File: config.mk
export PLATFORM = asap7
export DESIGN_NAME = c2c_mem_arbiter
export DESIGN_NICKNAME = d
export VERILOG_FILES = /design/src/rtl/c2c_pkg.sv /design/src/rtl/pipeline_pkg.sv /design/src/rtl/c2c_rr_pick2.sv /design/src/rtl/c2c_mem_arbiter.sv
export SDC_FILE = /design/constraint.sdc
export NUM_CORES = 1
export LEC_CHECK = 0
export ABC_AREA = 1
export ABC_CLOCK_PERIOD_IN_PS = 310
export BUFFER_PORTS_ARGS = -buffer_cell BUFx2_ASAP7_75t_R
export CAP_MARGIN = 5
export CORE_UTILIZATION = 38
export CORNER = TC
export CTS_CLUSTER_SIZE = 30
export DETAILED_ROUTE_END_ITERATION = 7
export PLACE_DENSITY = 0.77
export SYNTH_ARGS = -nofsm -noshare
export SYNTH_HDL_FRONTEND = slang
export SYNTH_SLANG_ARGS = --single-unit
export TNS_END_PERCENT = 1
File: constraint.sdc
# times in ps, capacitances in fF
create_clock -name clk -period 310 [get_ports clk]
set_clock_uncertainty 15 [all_clocks]
set_input_delay 46.5 -clock clk [delete_from_list [all_inputs] [get_ports clk]]
set_output_delay 46.5 -clock clk [all_outputs]
set_load 1 [all_outputs]
File: src/rtl/c2c_pkg.sv
// Shared types for the core-to-chip bus blocks.
package c2c_pkg;

  typedef enum logic [1:0] {
    ARB_IDLE   = 2'd0,
    ARB_BUSY_I = 2'd1,
    ARB_BUSY_D = 2'd2
  } arb_state_e;

  typedef enum logic {
    GRANT_INSTR = 1'b0,
    GRANT_DATA  = 1'b1
  } arb_grant_e;

endpackage

File: src/rtl/pipeline_pkg.sv
// Core-wide pipeline parameters shared by the bus-side blocks.
package pipeline;
  localparam int unsigned XLEN = 64;
endpackage

File: src/rtl/c2c_rr_pick2.sv
// Two-way round-robin pick: on a tie, the side that did not win last time wins.
module c2c_rr_pick2
  import c2c_pkg::*;
(
  input  logic       req_i,
  input  logic       req_d,
  input  arb_grant_e last,
  output logic       valid,
  output arb_grant_e grant
);

  // Pure combinational decision; the caller registers the result.
  always_comb begin
    valid = req_i | req_d;
    grant = GRANT_INSTR;
    if (req_i && req_d) begin
      grant = (last == GRANT_INSTR) ? GRANT_DATA : GRANT_INSTR;
    end else if (req_d) begin
      grant = GRANT_DATA;
    end
  end

endmodule

File: src/rtl/c2c_mem_arbiter.sv
// Shares one memory port between instruction fetch and data masters,
// one transaction in flight, with a watchdog for hung slaves.
module c2c_mem_arbiter
  import c2c_pkg::*;
#(
  parameter int unsigned XLEN           = pipeline::XLEN,
  parameter int unsigned TIMEOUT_CYCLES = 255
) (
  input  logic              clk,
  input  logic              reset_n,
  input  logic              instr_re,
  input  logic [XLEN/8-1:0] instr_sel,
  input  logic [XLEN-1:0]   instr_addr,
  output logic              instr_ack,
  output logic [31:0]       instr_data,
  input  logic              data_re,
  input  logic              data_we,
  input  logic [XLEN/8-1:0] data_sel,
  input  logic [XLEN-1:0]   data_addr,
  input  logic [XLEN-1:0]   data_w,
  output logic              data_ack,
  output logic [XLEN-1:0]   data_r,
  output logic              mem_re,
  output logic              mem_we,
  output logic [XLEN/8-1:0] mem_sel,
  output logic [XLEN-1:0]   mem_addr,
  output logic [XLEN-1:0]   mem_w,
  input  logic              mem_ack,
  input  logic [XLEN-1:0]   mem_r,
  output logic              err_timeout
);

  localparam int unsigned SEL_W = XLEN / 8;
  localparam int unsigned CNT_W = (TIMEOUT_CYCLES < 2) ? 1 : $clog2(TIMEOUT_CYCLES);

  arb_state_e        state_q, state_d;
  arb_grant_e        last_q, last_d;
  logic [CNT_W-1:0]  cnt_q, cnt_d;
  logic              re_d, we_d, err_d;
  logic [SEL_W-1:0]  sel_d;
  logic [XLEN-1:0]   addr_d, w_d;
  logic              pick_valid;
  arb_grant_e        pick_grant;
  logic              expire;
  logic              done;
  logic [31:0]       fetch_word;

  c2c_rr_pick2 u_pick (
    .req_i (instr_re),
    .req_d (data_re | data_we),
    .last  (last_q),
    .valid (pick_valid),
    .grant (pick_grant)
  );

  // Watchdog fires on the TIMEOUT_CYCLES-th busy cycle without a slave ack.
  assign expire = (TIMEOUT_CYCLES != 0) && !mem_ack &&
                  (cnt_q == CNT_W'(TIMEOUT_CYCLES - 1));
  assign done   = mem_ack || expire;

  // Pick the 32-bit instruction word out of a wide bus beat.
  if (XLEN == 64) begin : g_fetch64
    assign fetch_word = mem_addr[2] ? mem_r[63:32] : mem_r[31:0];
  end else begin : g_fetch32
    assign fetch_word = mem_r[31:0];
  end

  // Master-side completion is combinational in the ack cycle; timeout returns zero data.
  assign instr_ack  = (state_q == ARB_BUSY_I) && done;
  assign data_ack   = (state_q == ARB_BUSY_D) && done;
  assign instr_data = ((state_q == ARB_BUSY_I) && mem_ack) ? fetch_word : 32'd0;
  assign data_r     = ((state_q == ARB_BUSY_D) && mem_ack) ? mem_r : '0;

  // Next-state and next memory command.
  always_comb begin
    state_d = state_q;
    last_d  = last_q;
    cnt_d   = cnt_q;
    err_d   = err_timeout;
    re_d    = mem_re;
    we_d    = mem_we;
    sel_d   = mem_sel;
    addr_d  = mem_addr;
    w_d     = mem_w;
    unique case (state_q)
      ARB_IDLE: begin
        re_d = 1'b0;
        we_d = 1'b0;
        if (pick_valid) begin
          cnt_d  = '0;
          last_d = pick_grant;
          if (pick_grant == GRANT_INSTR) begin
            state_d = ARB_BUSY_I;
            re_d    = 1'b1;
            sel_d   = instr_sel;
            addr_d  = instr_addr;
            w_d     = '0;
          end else begin
            state_d = ARB_BUSY_D;
            we_d    = data_we;
            re_d    = data_re & ~data_we;
            sel_d   = data_sel;
            addr_d  = data_addr;
            w_d     = data_w;
          end
        end
      end
      ARB_BUSY_I, ARB_BUSY_D: begin
        if (done) begin
          state_d = ARB_IDLE;
          re_d    = 1'b0;
          we_d    = 1'b0;
          if (!mem_ack) err_d = 1'b1;
        end else begin
          cnt_d = cnt_q + CNT_W'(1);
        end
      end
      default: begin
        state_d = ARB_IDLE;
        re_d    = 1'b0;
        we_d    = 1'b0;
      end
    endcase
  end

  // State, arbitration history, watchdog and registered memory command.
  always_ff @(posedge clk or negedge reset_n) begin
    if (!reset_n) begin
      state_q     <= ARB_IDLE;
      last_q      <= GRANT_DATA;
      cnt_q       <= '0;
      err_timeout <= 1'b0;
      mem_re      <= 1'b0;
      mem_we      <= 1'b0;
      mem_sel     <= '0;
      mem_addr    <= '0;
      mem_w       <= '0;
    end else begin
      state_q     <= state_d;
      last_q      <= last_d;
      cnt_q       <= cnt_d;
      err_timeout <= err_d;
      mem_re      <= re_d;
      mem_we      <= we_d;
      mem_sel     <= sel_d;
      mem_addr    <= addr_d;
      mem_w       <= w_d;
    end
  end

endmodule

### Yosys cells after proc, flatten, opt, wreduce, memory -nomap -nowiden

Index checks and enable logic that the tools add are counted.
W data, S select, Z words.

| cells by class | value |
|---|---|
| bitwise logic cells | 5 |
| mux-type cells | 23 |
| reduce and logical (&&, ||, !) cells | 15 |
| eq/ne operators | 6 |
| $add $sub $neg | 1 |

Operators by type and width:

| operator | count |
|---|---|
| $mux W64 | 3 |
| $mux W32 | 2 |
| $mux W8 | 3 |
| $pmux W8 S2 | 1 |
| $add A8 B1 Y8 const B | 1 |
| $eq A8 B8 Y1 const B | 1 |
| $mux W1 | 8 |
| $logic_and A1 B1 Y1 | 6 |
| $mux W2 | 3 |
| $ne A2 B2 Y1 const B | 3 |
| $reduce_and A3 Y1 | 2 |
| $pmux W1 S2 | 2 |
| $pmux W2 S2 | 1 |
| $reduce_and A2 Y1 | 2 |
| $eq A2 B1 Y1 const B | 1 |
| $eq A2 B2 Y1 const B | 1 |
| $logic_not A2 Y1 | 1 |
| $not A1 Y1 | 2 |
| $or A1 B1 Y1 | 2 |
| $reduce_bool A2 Y1 | 1 |
| $reduce_or A2 Y1 | 1 |
| $and A1 B1 Y1 | 1 |
| $logic_not A1 Y1 | 1 |
| $logic_or A1 B1 Y1 | 1 |

| word-level totals | value |
|---|---|
| output and inout port bits | 237 |
| input bits | 278 |
| register bits | 150 |

### Longest topological paths before layout

Gate-level depths: netlist of the first run.

| logic depth | value |
|---|---|
| depth after elaboration | 6 |
| mapped depth | 8 |
| depth with buffers taken out | 7 |

### Hierarchy

From an unflattened synthesis of the first run, not the netlist that was laid out.

| second synthesis, totals | value |
|---|---|
| cells, all modules | 937 |
| area, all modules | 124.280 sq um |

Modules (own cells, without submodules):

| module | area an instance (sq um) | sequential area each (sq um) | cells each | times used |
|---|---|---|---|---|
| c2c_mem_arbiter | 124.017 | 56.862 | 934 | 1 |
| c2c_rr_pick2 | 0.262 | 0.000 | 3 | 1 |

### Least setup slack after synthesis of the first run

OpenSTA, ideal clock, no wires.

| timing path | value |
|---|---|
| path kind | flip-flop to output port |
| start point | register state_q[1] |
| end point | output data_r[10] |
| required time | 248.5 ps |
| slack | 33.4 ps |
| path buffers | 1 |
| cell stages (with the launch flop) | 6 |
| arrival time | 215.1 ps |
| cell sequence | DFFASRHQNx1 INVx1 NAND2x1 NOR2x1 BUFx2 AND2x2 |

| on the way | value |
|---|---|
| cells in the longest elaborated chain, start to end | 3 |

Ends and longest elaborated chain:

| element | RTL line | text |
|---|---|---|
| from (decl) | c2c_mem_arbiter.sv:36 | `arb_state_e state_q, state_d;` |
| from (signal assigned) | c2c_mem_arbiter.sv:139 | `state_q <= state_d;` |
| $eq A2 B2 Y1 | c2c_mem_arbiter.sv:72 | `assign data_r = ((state_q == ARB_BUSY_D) && mem_ack) ? mem_r : '0;` |
| $logic_and A1 B1 Y1 | c2c_mem_arbiter.sv:72 |  |
| $mux W64 | c2c_mem_arbiter.sv:72 |  |
| to (decl) | c2c_mem_arbiter.sv:22 | `output logic [XLEN-1:0] data_r,` |

No other way between the ends.

### Final worst setup path of the first run

| timing path | value |
|---|---|
| start point | register state_q[0] |
| end point | output data_r[16] |

Same word-level chain as after synthesis.

==> results.json, run 1 <==
{
  "syn_area_per_cell_sq_um": 0.1400,
  "worstPathCellList": "NAND2x1 > NOR2x2 > BUFx10 > AND2x2 > BUFx2",
  "leakage_nw": 176.0,
  "final_cell_area_sq_um": 222.4,
  "multiInputGateArea_sq_um": 54.12,
  "grt_use_m2_pct": 25.82,
  "tritoncts": "built",
  "postRouteAntennaNets": 0,
  "r2r_cells": 9,
  "r2r_slack_ps": -4,
  "clk_latency_ps": 87,
  "drive_gt1_share_pct": 63.12,
  "drc": 0,
  "place.gp.congestion": 0.6202,
  "grtUsagem4_pct": 4.787,
  "numPortBuffers": 514,
  "max_cap_viol_count": 0,
  "worstPathRequired_ps": 249,
  "ys_ff_latch": 150,
  "synth_flop_cell": "DFFASRHQNx1",
  "grt_pass1_vias": 12250,
  "rsz0062_at_grt": "true",
  "drt_first_pass_iters": 4,
  "busiest_layer": "M3",
  "gr-usage-m3_pct": 27.81,
  "fin_ws_ps": -54.41,
  "fp.dieW_um": 20.01,
  "finalPower_w": 0.003528,
  "h-tree-depth": 4,
  "clock_sinks": 150,
  "placed_cell_area_sq_um": 169.4,
  "dp.cells": 1654,
  "seq_area_sq_um": 56.86,
  "syn-cell-area_sq_um": 123.2,
  "end_kind": "output pin",
  "finalSetupViolCount": 102,
  "yosys_warnings": 1,
  "vias": 14900,
  "status": "finished, violations left",
  "ys_async_sr_fraction_pct": 100.0,
  "holdPathStages": 5,
  "hold_viol_final": 0,
  "slowest_delay_ps": 72,
  "gr-total-overflow": 0,
  "worst_path_max_delay_cell": "DFFASRHQNx1",
  "r2r_start": "state_q[1]",
  "die_h_um": 20.01,
  "syn-instance-count": 880,
  "core.rowCount": 66,
  "post-place-ws_ps": 12.63,
  "slew_headroom_pct": 19.82,
  "stdcell_count": 2315,
  "peakVddDrop_mv": 5.808,
  "min_from": "instr_addr[50]",
  "grt_util_all_layers_pct": 13.23,
  "die_area_sq_um": 400.2,
  "reg2reg_to": "mem_addr[6]",
  "hold_class": "input pin to register",
  "yosysSeqAreaShare_pct": 46.15,
  "grt_max_degree": 49,
  "nFillCells": 1214,
  "ctsRootBufferMaster": "BUFx4",
  "start_util_pct": 38.57,
  "synth.top_cell.area_share_pct": 46.15,
  "viasPerCell": 6.436,
  "holdPathEnd": "mem_addr[50]",
  "boundaryPins": 515,
  "area_growth_pct": 80.47,
  "worstSetupPathType": "register to output pin",
  "hpwl_um": 3187,
  "core_sq_um": 319.5,
  "cts_buffer_depth": 2,
  "power.density_mw_per_mm2": 15870,
  "violations": "setup timing",
  "finalCritPeriodShare_pct": 117.6,
  "cts_made_buffers": 17,
  "synth.distinct_cells": 26,
  "insertedDiodeCount": 0,
  "synth_area_leaders": "DFFASRHQNx1, NAND2x1, AND2x2",
  "clkTransAtPathRegs_ps": 18,
  "yosysTopAreaCell": "DFFASRHQNx1",
  "period_needed_ps": 364.4,
  "cp-start-kind": "register",
  "fmax_ghz": 2.744,
  "routedWlPerCell_um": 2.391,
  "grt_first_pass_wirelength_um": 6671,
  "wirelength_um": 5536,
  "crit_fanout": 21,
  "drt_iter0_drc": 338,
  "report.final.slew_viol_count": 0,
  "nets": 2448,
  "tightest_slew_ps": 256.6,
  "worstPathArrival_ps": 303
}
per-stage QoR:
stage	setup TNS [ps]	hold slack [ps]	utilization, %
after floorplan	0	4.832	-
after global placement	0	51.30	53.02
after detailed placement	0	53.03	53.02
after CTS	-4845	-35.40	63.10
after global routing	-6536	-0.6958	69.61
final	-4762	4.204	69.61
cells in the final DEF, fill, tap and decap left out, drive strengths merged:
cell type and count:
BUF 1195, NAND2 170, INV 163, DFFASRHQN 150, TIEHI 150, AND2 131
AOI22 72, AO22 64, AO21 39, NOR2 22, OAI21 10, AOI21 5
CKINVDC 4, AND3 2, OA21 2, NAND3 1, AND4 1, XOR2 1
NOR3 1
worst max path at each step:
stage	start	to	slack [ps]
after detailed placement	state_q[1]	data_r[46]	13
after CTS	state_q[0]	instr_data[16]	-52
after floorplan	state_q[1]	data_r[10]	33
after global routing	state_q[0]	data_r[16]	-67
after global placement	state_q[1]	data_r[50]	17
final	state_q[0]	data_r[16]	-54
metal layers:
layer / wire (um) / up-vias
M1: - / 5206
M7: 11 / -
M3: 2838 / 1633
M5: 537 / 10
M2: 1441 / 7600
M4: 707 / 441
M6: 1 / 10
synth_stat cells, types with 2 or more instances:
master and count:
INVx1 154, AO21x1 39, AO22x1 34, OAI21x1 10, BUFx12f 6, OA21x2 2, NOR2x1 21, AND3x1 2
DFFASRHQNx1 150, BUFx3 14, NAND2x1 169, AO22x2 30, BUFx2 24, AND2x2 131, BUFx4f 6, AOI21x1 5
BUFx6f 3, AOI22x1 72
repair_timing:
action | in CTS | in global routing
endpoints found under the setup margin | 98 | 214
setup buffers | 8 | 1
pin swaps | 2 | 9
cloned | 3 | 0
resized for setup | 15 | 11
endpoints found under the hold margin | 188 | 136
hold buffers | 340 | 277
critical path, delay by kind of cell, from the launching register on:
family	cells	cell delay, ps
buf+inv	2	53
flops	1	72
simple gates	3	83
sequential cells by signal (all words and copies together) (netlist names):
name and flops:
mem_addr 64, last_q 1, state_q 2, mem_w 64, mem_we 1, mem_re 1, mem_sel 8, err_timeout 1
cnt_q 8
logic make-up after synthesis:
kind of cell / after synthesis / share of synthesized area (%)
other: 1 / 0.03550
AO/OA/AOI/OAI: 192 / 20.04
buffers and inverters: 208 / 10.13
XOR/XNOR: 1 / 0.1302
flip-flops: 150 / 46.15
AND/OR/NAND/NOR: 328 / 23.51
layout make-up:
cell class	instances	area share [%]
tie	150	2.950
sequential	150	25.57
tap	132	1.731
multi-input combinational	521	24.34
clock buffer	20	1.731
clock inverter	12	0.9835
timing repair buffer	1175	39.63
inverter	155	3.068
power breakdown:
part	leakage (nW)	internal, W	total, W	switching (W)
combinational	144	0.000906	0.00202	0.00111
sequential	24.7	0.000871	0.000962	0.0000913
clock	7.41	0.000282	0.000547	0.000265
Power figures use the tool's default switching activity.
==> run 2: changes to the inputs <==
- GPL_TIMING_DRIVEN: unset -> 0
- SKIP_LAST_GASP: unset -> 1
==> results.json, run 2 (synthesized netlist as in run 1, its figures left out) <==
{
  "fp.dieW_um": 20.01,
  "leakage_nw": 179.3,
  "r2r_start": "state_q[1]",
  "fin_util_pct": 70.26,
  "worstPathRequired_ps": 249,
  "clk_latency_ps": 86,
  "m4WireLength_um": 729,
  "final_common_cell": "BUFx2",
  "core_sq_um": 319.5,
  "dp.cells": 1677,
  "hold_class": "input pin to register",
  "numPortBuffers": 514,
  "grtUsagem4_pct": 6.032,
  "clock_sinks": 150,
  "cp-start-kind": "register",
  "core.rowCount": 66,
  "wl_m3_um": 2981,
  "cts_made_buffers": 17,
  "rsz0062_at_grt": "true",
  "wirelength_um": 5625,
  "routedWlPerCell_um": 2.409,
  "reg.largest.list": "mem_addr (64), mem_w (64)",
  "grt_util_all_layers_pct": 13.48,
  "nFillCells": 1283,
  "gr-usage-m3_pct": 28.94,
  "viasPerCell": 6.346,
  "drive_gt1_share_pct": 63.55,
  "tritoncts": "built",
  "fin_ws_ps": -58.71,
  "power.density_mw_per_mm2": 15940,
  "status": "finished, violations left",
  "boundaryPins": 515,
  "end_kind": "output pin",
  "crit_fanout": 10,
  "start_util_pct": 38.57,
  "peakVddDrop_mv": 5.567,
  "grt_max_degree": 56,
  "final_cell_mix": "BUFx2, NAND2x1, INVx1, DFFASRHQNx1, TIEHIx1",
  "hold_viol_final": 0,
  "die_h_um": 20.01,
  "finalCritPeriodShare_pct": 118.9,
  "clkTransAtPathRegs_ps": 16,
  "ctsRootBufferMaster": "BUFx4",
  "stdcell_count": 2335,
  "grt_first_pass_wirelength_um": 6739,
  "drc": 0,
  "nets": 2468,
  "worstSetupPathType": "register to output pin",
  "drt_first_pass_iters": 4,
  "die_area_sq_um": 400.2,
  "slew_headroom_pct": 37.70,
  "worst_path_max_delay_cell": "DFFASRHQNx1",
  "report.final.slew_viol_count": 0,
  "hpwl_um": 3345,
  "slowest_delay_ps": 63,
  "vias": 14820,
  "min_from": "instr_addr[14]",
  "max_cap_viol_count": 0,
  "wl_m2_um": 1427,
  "drt_iter0_drc": 230,
  "h-tree-depth": 4,
  "grt_pass1_vias": 12230,
  "period_needed_ps": 368.7,
  "finalSetupViolCount": 212,
  "cts_buffer_depth": 2,
  "grt_use_m2_pct": 24.74,
  "fmax_ghz": 2.712,
  "busiest_layer": "M3",
  "tightest_slew_ps": 199.3,
  "gr-total-overflow": 0,
  "worstPathCellList": "INVx1 > NAND2x2 > NOR2x2 > BUFx6f > AND2x2 > BUFx2",
  "worstPathArrival_ps": 307,
  "area_growth_pct": 82.18,
  "insertedDiodeCount": 0,
  "violations": "setup timing",
  "place.gp.congestion": 0.6274,
  "crit_start": "state_q[1]",
  "postRouteAntennaNets": 0
}
## run 2: worst max-delay path: cells and delay by family (launching register included)
kind / cells / cell delay [ps]
flip-flops: 1 / 63
buffers and inverters: 3 / 78
AND/OR/NAND/NOR: 3 / 73
## run 2: metrics by stage
| stage | TNS [ps] | hold slack [ps] | total power [W] | setup slack (ps) | instance area, sq um |
|---|---|---|---|---|---|
| floorplan | 0 | 4.832 | 0.002190 | 33.44 | 129.7 |
| global placement | -3950 | 51.02 | 0.002752 | -139.0 | 171.1 |
| detailed placement | -1242 | 51.68 | 0.002768 | -25.27 | 172.0 |
| CTS | -5519 | -36.50 | 0.003403 | -54.90 | 204.0 |
| global route | -8747 | -0.6721 | 0.003670 | -68.76 | 224.5 |
| finish | -6151 | 2.791 | 0.003579 | -58.71 | 224.5 |
## run 2: area by class of cell
type                            instances  area [sq um]  area share, %
Timing Repair Buffer                 1142         84.08          37.46
Buffer                                 53         6.342          2.825
Clock buffer                           19         3.645          1.624
Inverter                              155         6.823          3.040
Clock inverter                         13         2.245          1.000
Tie cell                              150         6.561          2.923
Multi-Input combinational cell        521         54.06          24.08
Tap cell                              132         3.849          1.715
Sequential cell                       150         56.86          25.33
## run 2: path summary, 6_finish.rpt
kind / slack, ps / endpoint / depth (start not counted)
max: -59 / data_r[16] / 6
min: 3 / mem_addr[14] / 5
max reg2reg: -22 / mem_addr[63] / 9
min reg2reg: 51 / cnt_q[1] / 1
max in group asynchronous: 168 / mem_addr[12] / 5
min in group asynchronous: 18 / mem_addr[13] / 5
## run 2: power by group
part | total [W] | switching (W) | internal [W]
logic | 0.00207 | 0.00113 | 0.000938
clock network | 0.000540 | 0.000270 | 0.000270
registers | 0.000968 | 0.0000966 | 0.000871
## run 2: timing repair
item,in CTS,in global routing
pin swaps,3,0
setup endpoints to repair,99,239
hold endpoints to repair,179,136
hold buffers,344,277
gates resized for setup,22,11
setup buffers,5,0
## run 2: per-layer routing
layer  vias up  part of all wire (%)
M1        5246                     -
M2        7599                    25
M3        1550                    53
M4         419                    13
M5           2                   8.5
M6           2                 0.036
M7           -                 0.053
==> run 3: changes to the inputs <==
- CORE_UTILIZATION: 38 -> 47
- PLACE_DENSITY: 0.77 -> 0.9
==> results.json, run 3 (synthesized netlist as in run 1, its figures left out) <==
{
  "start_util_pct": 47.91,
  "vias": 15510,
  "finalCritPeriodShare_pct": 122.7,
  "post-place-ws_ps": -24.13,
  "multiInputGateArea_sq_um": 54.15,
  "die_area_sq_um": 330.9,
  "status": "finished, violations left",
  "wirelength_um": 6319,
  "core_sq_um": 257.2,
  "violations": "setup timing",
  "drc": 0,
  "nets": 2408,
  "finalSetupViolCount": 159,
  "numPortBuffers": 514,
  "hold_viol_final": 0,
  "drt_first_pass_iters": 5,
  "drive_gt1_share_pct": 62.44,
  "worstPathArrival_ps": 319,
  "leakage_nw": 173.7,
  "h-tree-depth": 4,
  "postRouteAntennaNets": 0,
  "worst_path_max_delay_cell": "DFFASRHQNx1",
  "tightest_slew_ps": 182.0,
  "grt_first_pass_wirelength_um": 7329,
  "clock_sinks": 150,
  "fmax_ghz": 2.629,
  "stdcell_count": 2261,
  "seqPwrFrac_pct": 27.0,
  "max_cap_viol_count": 0,
  "nFillCells": 838,
  "clkPwrFrac_pct": 15.1,
  "ctsRootBufferMaster": "BUFx4",
  "dp.cells": 1663,
  "fin_ws_ps": -70.37,
  "wl_m3_um": 3166,
  "tritoncts": "built",
  "core.rowCount": 59,
  "worstPathCellList": "INVx1 > NAND2x1 > NOR2x2 > BUFx2 > AND2x2 > BUFx2",
  "hpwl_um": 3406,
  "fp.dieW_um": 18.19,
  "cts_made_buffers": 17,
  "hold_class": "input pin to register",
  "end_kind": "output pin",
  "r2r_cells": 9,
  "grt_pass1_vias": 12820,
  "slowest_delay_ps": 66,
  "clk_latency_ps": 86,
  "worstPathRequired_ps": 249,
  "wl_m2_um": 1389,
  "rsz0062_at_grt": "true",
  "reg.largest.list": "mem_addr (64), mem_w (64)",
  "drt_iter0_drc": 322,
  "area_growth_pct": 77.86,
  "crit_fanout": 10,
  "grt_max_degree": 59,
  "slew_headroom_pct": 43.11,
  "final_cell_mix": "BUFx2, NAND2x1, INVx1, DFFASRHQNx1, TIEHIx1",
  "r2r_start": "state_q[1]",
  "crit_start": "state_q[0]",
  "final_common_cell": "BUFx2",
  "crit_top_cell": "BUFx2",
  "peakVddDrop_mv": 7.720,
  "worstSetupPathType": "register to output pin",
  "routedWlPerCell_um": 2.795,
  "cts_buffer_depth": 2,
  "internal_power_w": 0.002075,
  "gr-total-overflow": 0,
  "boundaryPins": 515,
  "cp-start-kind": "register",
  "grt_util_all_layers_pct": 18.29,
  "period_needed_ps": 380.4,
  "holdPathStages": 5,
  "min_from": "data_addr[30]",
  "final_cell_area_sq_um": 219.2,
  "combinationalPowerShare_pct": 58.0,
  "placed_cell_area_sq_um": 171.5,
  "power.density_mw_per_mm2": 16620,
  "place.gp.congestion": 0.6129,
  "switchingPower_w": 0.001567,
  "insertedDiodeCount": 0,
  "m4WireLength_um": 943,
  "die_h_um": 18.19,
  "seq_area_sq_um": 56.86,
  "p_sw_share_pct": 43.02,
  "clkTransAtPathRegs_ps": 20,
  "report.final.slew_viol_count": 0,
  "viasPerCell": 6.858
}
-- run 3: cell count changes in the layout (fill, tap and decap cells not counted) --
cell,before,now
BUFx2,1150,1092
BUFx3,19,24
BUFx6f,12,3
BUFx8,0,1
CKINVDCx5p33,1,4
CKINVDCx6p67,3,0
INVx1,152,153
INVx2,3,2
INVx3,3,1
INVx5,1,5
INVx6,4,2
NAND2x1,167,168
NAND2x2,3,2
NOR2x2,3,4
-- run 3: layer usage --
layer / share of wire (%) / vias to the layer above / global-route usage (%)
M7: 0 / - / 0
M6: 0 / 0 / 0
M5: 13 / 2 / 9.790
M4: 15 / 591 / 7.163
M3: 50 / 2038 / 41.04
M2: 22 / 7748 / 31.32
M1: - / 5127 / -
-- run 3: power by group through the flow --
| stage | Sequential, W | Combinational, W | Clock, W |
|---|---|---|---|
| after CTS | 0.000953 | 0.00193 | 0.000537 |
| after global routing | 0.000988 | 0.00216 | 0.000559 |
| final | 0.000982 | 0.00211 | 0.000549 |
| after floorplan | 0.000958 | 0.00123 | 0 |
| after global placement | 0.000968 | 0.00178 | 0 |
| after detailed placement | 0.000969 | 0.00180 | 0 |
-- run 3: through the flow --
stage               total power (W)  util [%]  hold WS, ps  TNS [ps]
floorplan                  0.002190         -        4.832         0
global placement           0.002745     66.35        51.60     -3135
detailed placement         0.002770     66.70        52.75     -1111
CTS                        0.003415     79.00       -34.45     -6088
global route               0.003702     85.20       -2.192     -7997
finish                     0.003641     85.20       0.4795     -6628
-- run 3: final cells by class --
type	count	share of cell area [%]
repair buffers	1081	36.33
flip-flops and latches	150	25.95
multi-input cells	522	24.71
inverters	155	3.107
tie cells	150	2.994
plain buffers	53	2.635
clock buffers	19	1.710
well taps	118	1.570
clock inverters	13	0.9979
-- run 3: path summary, 6_finish.rpt --
check | to | slack (ps)
worst max-delay path | instr_data[17] | -70
max in group asynchronous | last_q | 127
worst min register to register | cnt_q[1] | 54
min in group asynchronous | mem_addr[6] | 19
worst max register to register | mem_addr[50] | -17
worst min-delay path | mem_addr[30] | 0.5
-- run 3: repair_timing --
action,in CTS,in global routing
pin swaps,2,0
gates cloned,1,0
endpoints found under the setup margin,99,172
hold endpoints to repair,176,117
setup buffers,4,0
resized for setup,11,0
hold buffers,342,219
-- run 3: worst max-delay path: cells and delay by family (launching register included) --
kind | cells | cell delay (ps)
simple gates | 3 | 85
buf+inv | 3 | 80
flops | 1 | 66
